`config.mk`:
```
export PLATFORM = ihp-sg13g2
export DESIGN_NAME = dot_matrix_scanner
export DESIGN_NICKNAME = d
export VERILOG_FILES = /design/src/rtl/dot_matrix_pkg.sv /design/src/rtl/col_rotate16.sv /design/src/rtl/dot_matrix_scanner.sv
export SDC_FILE = /design/constraint.sdc
export NUM_CORES = 1
export LEC_CHECK = 0
export BUFFER_PORTS_ARGS = -buffer_cell sg13g2_buf_2
export CAP_MARGIN = 20
export CORE_MARGIN = 22
export CORE_UTILIZATION = 30
export DETAILED_ROUTE_END_ITERATION = 6
export GPL_ROUTABILITY_DRIVEN = 0
export GPL_TIMING_DRIVEN = 0
export REMOVE_ABC_BUFFERS = 1
export SLEW_MARGIN = 10
export SYNTH_ARGS = -nofsm -noshare
export SYNTH_HDL_FRONTEND = slang
export SYNTH_SLANG_ARGS = --single-unit
```
`constraint.sdc`:
```
create_clock -name clk -period 1.58 [get_ports clk]
set_clock_uncertainty 0.05 [all_clocks]
set_input_delay 0.316 -clock clk [delete_from_list [all_inputs] [get_ports clk]]
set_output_delay 0.316 -clock clk [all_outputs]
set_load 0.01 [all_outputs]
```
`src/rtl/dot_matrix_pkg.sv`:
```
// Shared constants and scan state encoding for the 16x16 LED dot matrix.
package dot_matrix_pkg;

   localparam int MATRIX_ROWS = 16;
   localparam int MATRIX_COLS = 16;
   localparam int ROW_IDX_W   = 4;

   typedef enum logic [1:0] {
      IDLE,
      BLANK,
      SHOW
   } scan_state_t;

endpackage

```
`src/rtl/col_rotate16.sv`:
```
// Combinational 16-bit barrel rotate, left (dir=0) or right (dir=1).
module col_rotate16
   import dot_matrix_pkg::*;
(
   input  logic [MATRIX_COLS-1:0] data_i,
   input  logic [3:0]             amount_i,
   input  logic                   dir_i,
   output logic [MATRIX_COLS-1:0] data_o
);

   logic [2*MATRIX_COLS-1:0] dbl_w;
   logic [2*MATRIX_COLS-1:0] shl_w;
   logic [2*MATRIX_COLS-1:0] shr_w;

   // Shifting a doubled word turns a rotate into a plain shift.
   assign dbl_w  = {data_i, data_i};
   assign shl_w  = dbl_w << amount_i;
   assign shr_w  = dbl_w >> amount_i;
   assign data_o = dir_i ? shr_w[MATRIX_COLS-1:0]
                         : shl_w[2*MATRIX_COLS-1:MATRIX_COLS];

endmodule

```
`src/rtl/dot_matrix_scanner.sv`:
```
// Row scanner for the 16x16 LED matrix: blank/show timing, frame
// counting and horizontal scroll by rotating each latched column word.
module dot_matrix_scanner
   import dot_matrix_pkg::*;
#(
   parameter int DWELL_CYCLES = 50000,
   parameter int BLANK_CYCLES = 16,
   parameter int STEP_FRAMES  = 32,
   parameter int ROW_ACT_LOW  = 0
) (
   input  logic                   clk,
   input  logic                   rst,
   input  logic                   en,
   input  logic                   scroll_en,
   input  logic                   scroll_dir,
   output logic [ROW_IDX_W-1:0]   row_bin,
   input  logic [MATRIX_COLS-1:0] col_in,
   output logic [MATRIX_ROWS-1:0] row,
   output logic [MATRIX_COLS-1:0] col_out,
   output logic                   frame_done
);

   localparam int CNT_MAX = (DWELL_CYCLES > BLANK_CYCLES) ? DWELL_CYCLES
                                                          : BLANK_CYCLES;
   localparam int CNT_W   = (CNT_MAX > 1) ? $clog2(CNT_MAX) : 1;
   localparam int FC_W    = (STEP_FRAMES > 1) ? $clog2(STEP_FRAMES) : 1;

   localparam logic [CNT_W-1:0] BLANK_LAST = CNT_W'(BLANK_CYCLES - 1);
   localparam logic [CNT_W-1:0] DWELL_LAST = CNT_W'(DWELL_CYCLES - 1);
   localparam logic [FC_W-1:0]  STEP_LAST  = FC_W'(STEP_FRAMES - 1);
   localparam logic [ROW_IDX_W-1:0] LAST_ROW = ROW_IDX_W'(MATRIX_ROWS - 1);

   localparam logic [MATRIX_ROWS-1:0] ROW_OFF =
      (ROW_ACT_LOW != 0) ? {MATRIX_ROWS{1'b1}} : {MATRIX_ROWS{1'b0}};

   scan_state_t            state_q, state_d;
   logic [CNT_W-1:0]       cnt_q, cnt_d;
   logic [ROW_IDX_W-1:0]   row_bin_q, row_bin_d;
   logic [MATRIX_ROWS-1:0] row_q, row_d;
   logic [MATRIX_COLS-1:0] col_q, col_d;
   logic                   fd_q, fd_d;
   logic [3:0]             offset_q, offset_d;
   logic [FC_W-1:0]        fcnt_q, fcnt_d;

   logic [MATRIX_ROWS-1:0] row_on_w;
   logic [MATRIX_COLS-1:0] rot_w;

   assign row_on_w = ROW_OFF ^ (MATRIX_ROWS'(1) << row_bin_q);

   col_rotate16 u_rot (
      .data_i   (col_in),
      .amount_i (offset_q),
      .dir_i    (scroll_dir),
      .data_o   (rot_w)
   );

   always_comb begin
      state_d   = state_q;
      cnt_d     = cnt_q + 1'b1;
      row_bin_d = row_bin_q;
      row_d     = row_q;
      col_d     = col_q;
      fd_d      = 1'b0;
      offset_d  = offset_q;
      fcnt_d    = fcnt_q;
      if (!en) begin
         state_d   = IDLE;
         cnt_d     = '0;
         row_bin_d = '0;
         row_d     = ROW_OFF;
         col_d     = '0;
      end else begin
         unique case (state_q)
            IDLE: begin
               state_d   = BLANK;
               cnt_d     = '0;
               row_bin_d = '0;
               row_d     = ROW_OFF;
               col_d     = '0;
            end
            BLANK: begin
               if (cnt_q == BLANK_LAST) begin
                  state_d = SHOW;
                  cnt_d   = '0;
                  row_d   = row_on_w;
                  col_d   = rot_w;
               end
            end
            SHOW: begin
               if (cnt_q == DWELL_LAST) begin
                  state_d   = BLANK;
                  cnt_d     = '0;
                  row_bin_d = row_bin_q + 1'b1;
                  row_d     = ROW_OFF;
                  col_d     = '0;
                  if (row_bin_q == LAST_ROW) begin
                     fd_d = 1'b1;
                     if (fcnt_q == STEP_LAST) begin
                        fcnt_d = '0;
                        if (scroll_en) begin
                           offset_d = scroll_dir ? offset_q - 4'd1
                                                 : offset_q + 4'd1;
                        end
                     end else begin
                        fcnt_d = fcnt_q + 1'b1;
                     end
                  end
               end
            end
            default: begin
               state_d = IDLE;
               cnt_d   = '0;
            end
         endcase
      end
   end

   always_ff @(posedge clk) begin
      if (rst) begin
         state_q   <= IDLE;
         cnt_q     <= '0;
         row_bin_q <= '0;
         row_q     <= ROW_OFF;
         col_q     <= '0;
         fd_q      <= 1'b0;
         offset_q  <= '0;
         fcnt_q    <= '0;
      end else begin
         state_q   <= state_d;
         cnt_q     <= cnt_d;
         row_bin_q <= row_bin_d;
         row_q     <= row_d;
         col_q     <= col_d;
         fd_q      <= fd_d;
         offset_q  <= offset_d;
         fcnt_q    <= fcnt_d;
      end
   end

   assign row_bin    = row_bin_q;
   assign row        = row_q;
   assign col_out    = col_q;
   assign frame_done = fd_q;

endmodule

```
# Word-level counts from Yosys, hierarchy flattened
# Index checks and enable logic that the tools add are counted.
[totals] ff_bits=64 in_bits=21 out_inout_bits=37 word_cells=54
[op_classes] n_addsub=5 n_eq_ne=8 n_shift=3 n_mux=17 bitwise_logic=3 n_reduce_logical=10
[ops] cell="2-to-1 mux 16 bit" n=6
[ops] cell="case mux 16 bit (3 select lines)" n=2
[ops] cell="case mux 16 bit (2 select lines)" n=1
[ops] cell="<< shifter 32 x 4 -> 32 bit" n=1
[ops] cell=">> shifter 32 x 4 -> 16 bit" n=1
[ops] cell="adder 16 x 1 -> 16 bit (second input constant)" n=1
[ops] cell="== test 16 bit (second input constant)" n=1
[ops] cell="== test 16 x 4 -> 1 bit (second input constant)" n=1
[ops] cell="<< shifter 1 x 4 -> 16 bit (first input constant)" n=1
[ops] cell="adder 4 x 1 -> 4 bit (second input constant)" n=2
[ops] cell="2-to-1 mux 4 bit" n=2
[ops] cell="case mux 4 bit (2 select lines)" n=1
[ops] cell="case mux 2 bit (3 select lines)" n=1
[ops] cell="AND reduction 6 bit" n=1
[ops] cell="adder 5 x 1 -> 5 bit (second input constant)" n=1
[ops] cell="== test 5 bit (second input constant)" n=1
[ops] cell="2-to-1 mux 5 bit" n=1
[ops] cell="== test 4 bit (second input constant)" n=1
[ops] cell="2-to-1 mux 2 bit" n=2
[ops] cell="!= test 2 bit (second input constant)" n=2
[ops] cell="AND reduction 2 bit" n=2
[ops] cell="AND reduction 4 bit" n=1
[ops] cell="OR reduction 4 bit" n=1
[ops] cell="subtractor 4 x 1 -> 4 bit (second input constant)" n=1
[ops] cell="other kinds (9)" n=11

# Longest topological paths before layout
[depth] word_depth=4 mapped_depth=8 mapped_depth_nobuf=5

# Cells and area by module
# Synthesis repeated with hierarchy kept, for this count alone.
[hier_totals] hier_cells=489 hier_area_um2=8788.0
[by_module_without_submodules] module="dot_matrix_scanner" n_inst=1 cells_each=326 area_per_inst_um2=5882.2 seq_area_each_um2=3135.3
[by_module_without_submodules] module="col_rotate16" n_inst=1 cells_each=163 area_per_inst_um2=2905.8 seq_area_each_um2=0.0

# Least setup slack after synthesis
# No wires, ideal clock.
[synth_timing] path_type="input -> register" startpoint="input scroll_dir" endpoint="register col_q[2] (netlist: col_out[2])" setup_ps=128 t_arrival_ps=1296 required_time_ps=1402 slack_ps=106 stages=6 n_path_buf=1 path_cell_list="inv_1 buf_2 mux4_1 mux2_1 nand2_1 nand3_1"
[synth_via] elab_chain_cells=3
[synth_rtl] element="start, declared" line="dot_matrix_scanner.sv:15" text="input logic scroll_dir,"
[synth_rtl] element="2-to-1 mux 16 bit" line="col_rotate16.sv:19" text="assign data_o = dir_i ? shr_w[MATRIX_COLS-1:0]"
[synth_rtl] element="2-to-1 mux 16 bit" line="dot_matrix_scanner.sv:82" text="if (cnt_q == BLANK_LAST) begin"
[synth_rtl] element="case mux 16 bit (3 select lines)" line="dot_matrix_scanner.sv:73" text="unique case (state_q)"
[synth_rtl] element="end signal, assigned" line="dot_matrix_scanner.sv:133" text="col_q <= col_d;"
[synth_rtl] element="end, declared" line="dot_matrix_scanner.sv:40" text="logic [MATRIX_COLS-1:0] col_q, col_d;"
# No other way between the ends. The select of a mux whose other input is x is not followed.
# A chain may end at the register's enable or synchronous reset.

# Worst setup path in the final report
[layout_timing] startpoint="register offset_q[1]" endpoint="register col_q[6] (netlist: col_out[6])"
[layout_via] elab_chain_cells=4 word_cells_on_any_way=5 cone_classes="2 x shift; 3 x mux"
[layout_rtl] element="start, declared" line="dot_matrix_scanner.sv:42" text="logic [3:0] offset_q, offset_d;"
[layout_rtl] element="start signal, assigned" line="dot_matrix_scanner.sv:135" text="offset_q <= offset_d;"
[layout_rtl] element="<< shifter 32 x 4 -> 32 bit / >> shifter 32 x 4 -> 16 bit (equally long branches)" line="col_rotate16.sv:17, col_rotate16.sv:18"
[layout_rtl] element="2-to-1 mux 16 bit (*)" line="col_rotate16.sv:19"
[layout_rtl] element="2-to-1 mux 16 bit (*)" line="dot_matrix_scanner.sv:82"
[layout_rtl] element="case mux 16 bit (3 select lines) (*)" line="dot_matrix_scanner.sv:73"
# Mark *: on every way between the ends. The rest lies on a longest branch, timed or not. The select of a mux whose other input is x is not followed.

==> flow_summary.json <==
{
  "status": "complete, but fails checks",
  "violated_checks": "fanout limit",
  "vdd_drop_max_mv": 6.02,
  "cts_buffers": 17,
  "post_synth_inst_count": 464,
  "nets": 646,
  "drc": 0,
  "yosysUniqueCellTypes": 39,
  "vias": 3864,
  "postSynthAreaPerCell_sq_um": 17.9,
  "globalRouteOverflowTotal": 0,
  "crit_buf_inv": 3,
  "clock_tree_buf_depth": 2,
  "grt_max_degree": 17,
  "period_minus_slack_ps": 1530,
  "ys_warnings": 1,
  "worst_setup_hold_path_clk_slew_ps": 30,
  "leakagePower_nw": 1110,
  "report.final.slew_viol_count": 0,
  "worst-setup-path-type": "flip-flop to flip-flop",
  "drt-pass1-iter-count": 4,
  "drtAntennaViolNets": 0,
  "track_usage": 0.0507,
  "syn_area_sq_mm": 0.00830,
  "startpoint_type": "flip-flop",
  "max_clock_freq_mhz": 654,
  "cts-root-buf": "buf_8",
  "htreeDepth": 4,
  "route.metal4.wl_microns": 363,
  "crit_path_cell_trace": "buf_8, buf_4, buf_4, mux2_1, mux4_1, mux2_1, a22oi_1, o21ai_1",
  "detailedPlacementHpwl_microns": 13200,
  "hold_class": "flip-flop to flip-flop",
  "final_hold_vio_count": 0,
  "metal3_wirelength_microns": 7130,
  "crit_slowest_cell": "mux4_1",
  "synth_seq_area_share": 0.378,
  "vias_per_cell": 6.20,
  "drt-metal2-wl_microns": 9170,
  "vias_in_the_first_global_route": 3946,
  "cts_hold_buf": 0,
  "tap_count": 0,
  "placementRows": 43,
  "starting_density_of_the_core": 0.308,
  "wl_per_cell_microns": 26.7,
  "totalNegativeSetupSlack_ps": 0,
  "crit_fanout": 8,
  "design.portCount": 58,
  "required_ps": 1700,
  "core-area_sq_mm": 0.0270,
  "power-per-cell-area_mw_per_mm2": 447,
  "area_delta_synth_final_pct": 22.4,
  "wire_length_of_the_first_global_routing_pass_microns": 26300,
  "dr.max_layer_used": "Metal4",
  "clock_sinks": 64,
  "crit_path_end_kind": "flip-flop",
  "crit_family": "multiplexers",
  "cp_slowest_stage_delay_ps": 230,
  "ys_dominant_reg_cell": "dfrbpq_1",
  "final.period_utilization": 0.968,
  "finalWirelength_microns": 16700,
  "final_core_util": 0.377,
  "clkLatencyLatePin_ps": 290,
  "timing.hold.ws_ps": 245,
  "floorplan.die.height_microns": 210,
  "insertedDiodeCount": 0,
  "tritoncts": "built",
  "antenna_found_initial": 0,
  "maxCapViolations": 0,
  "io_buffers": 57,
  "die_w_microns": 210,
  "worst_slew_margin_rel": 0.866,
  "setup_viol_count_final": 0,
  "initialDrtViolationCount": 182,
  "drv_fanout": 1,
  "drive_above_1_share": 0.181,
  "worstPathArrival_ps": 1650,
  "design.die.area_sq_mm": 0.0443,
  "ys_seq_elements": 64,
  "max_slew.worst_pin.slew_ps": 335
}
metal layers:
layer / vias up / GRT usage
Metal2: 1789 / 0.130
Metal3: 78 / 0.0783
Metal4: 0 / 0
Metal5: - / 0
Metal1: 1997 / -
per-stage QoR:
stage	area (sq um)	setup slack [ps]	power [mW]	std cells
6_report	10200	51.2	4.55	623
2_1_floorplan	8340	-319	2.39	487
4_1_cts	10000	6.89	4.58	610
3_3_place_gp	8850	-1030	2.45	544
3_5_place_dp	9150	-520	2.47	585
5_1_grt	10200	-28.1	4.67	623
cells in the final DEF, fill, tap and decap left out, types with 8 or more instances in the layout:
cell type	count
mux2_1	71
buf_2	71
tiehi	64
dfrbpq_1	63
buf_1	41
nor2_1	36
o21ai_1	34
mux4_1	24
inv_1	23
nand2_1	21
and2_1	21
nand3_1	19
buf_16	16
a22oi_1	13
a21oi_1	13
xnor2_1	11
nor3_1	8
where the power goes:
group	total [mW]	switching [mW]	internal, mW
Clock	2.09	0.576	1.51
Sequential	2.20	0.00109	2.20
Combinational	0.260	0.136	0.125
Total	4.55	0.713	3.83
registers in the layout, indices dropped and copies added, names as in the netlist:
signal,cells
offset_q,4
frame_done,1
cnt_q,16
fcnt_q,5
col_out,16
row_bin,4
state_q,2
row,16
layout make-up:
| cell class | instances | area (sq um) |
|---|---|---|
| Timing Repair Buffer | 119 | 1050 |
| Multi-Input combinational cell | 334 | 4620 |
| Clock buffer | 17 | 749 |
| Tie cell | 64 | 464 |
| Fill cell | 1713 | 16800 |
| Inverter | 25 | 140 |
| Sequential cell | 64 | 3140 |
cells in the mapped netlist, drive strengths merged, types with 4 or more instances:
cell type  count  area share
nand2b         4      0.0044
xnor2         11       0.019
inv           25       0.017
a22oi         13       0.017
or3            5      0.0079
nor3           9       0.011
and2          21       0.023
nand3         19       0.021
mux2          71        0.16
nand3b         7       0.011
mux4          24        0.11
nand4          7      0.0092
and3           5      0.0076
nor2          37       0.033
buf           39       0.050
a21oi         15       0.018
nor4          12       0.022
o21ai         34       0.037
xor2           6       0.010
dfrbpq        64        0.38
nand2         21       0.018
timing repair:
action / CTS / global route
setup buffers: 9 / 13
pin swaps: 4 / 6
cloned: 0 / 0
resized for setup: 14 / 16
setup endpoints to repair: 35 / 44
final timing paths:
| check | start | end | slack [ps] | depth (start not counted) |
|---|---|---|---|---|
| hold / removal | col_out[15]$_SDFFE_PP0P_ | col_out[15]$_SDFFE_PP0P_ | 240 | 2 |
| setup / recovery | offset_q[1]$_SDFFE_PP0P_ | col_out[6]$_SDFFE_PP0P_ | 50 | 8 |
| hold reg to reg | col_out[15]$_SDFFE_PP0P_ | col_out[15]$_SDFFE_PP0P_ | 240 | 2 |
| setup reg to reg | offset_q[1]$_SDFFE_PP0P_ | col_out[6]$_SDFFE_PP0P_ | 50 | 8 |
worst min-delay path: cells and delay by family, from the launching register on:
kind,cells,cell delay [ps]
flip-flops,1,170
AO/OA/AOI/OAI,1,50
buffers and inverters,1,30
cells by family (layout without fill, tap and decap cells):
kind of cell | after synthesis | count (layout) | share of synthesized area
AO/OA/AOI/OAI | 65 | 65 | 0.0766
AND/OR/NAND/NOR | 157 | 157 | 0.182
flip-flops | 64 | 64 | 0.378
XOR/XNOR | 17 | 17 | 0.0297
other | 1 | 64 | 0.000874
buffers and inverters | 65 | 161 | 0.0682
multiplexers | 95 | 95 | 0.265
Note: power is estimated with default switching activity, not from simulation.
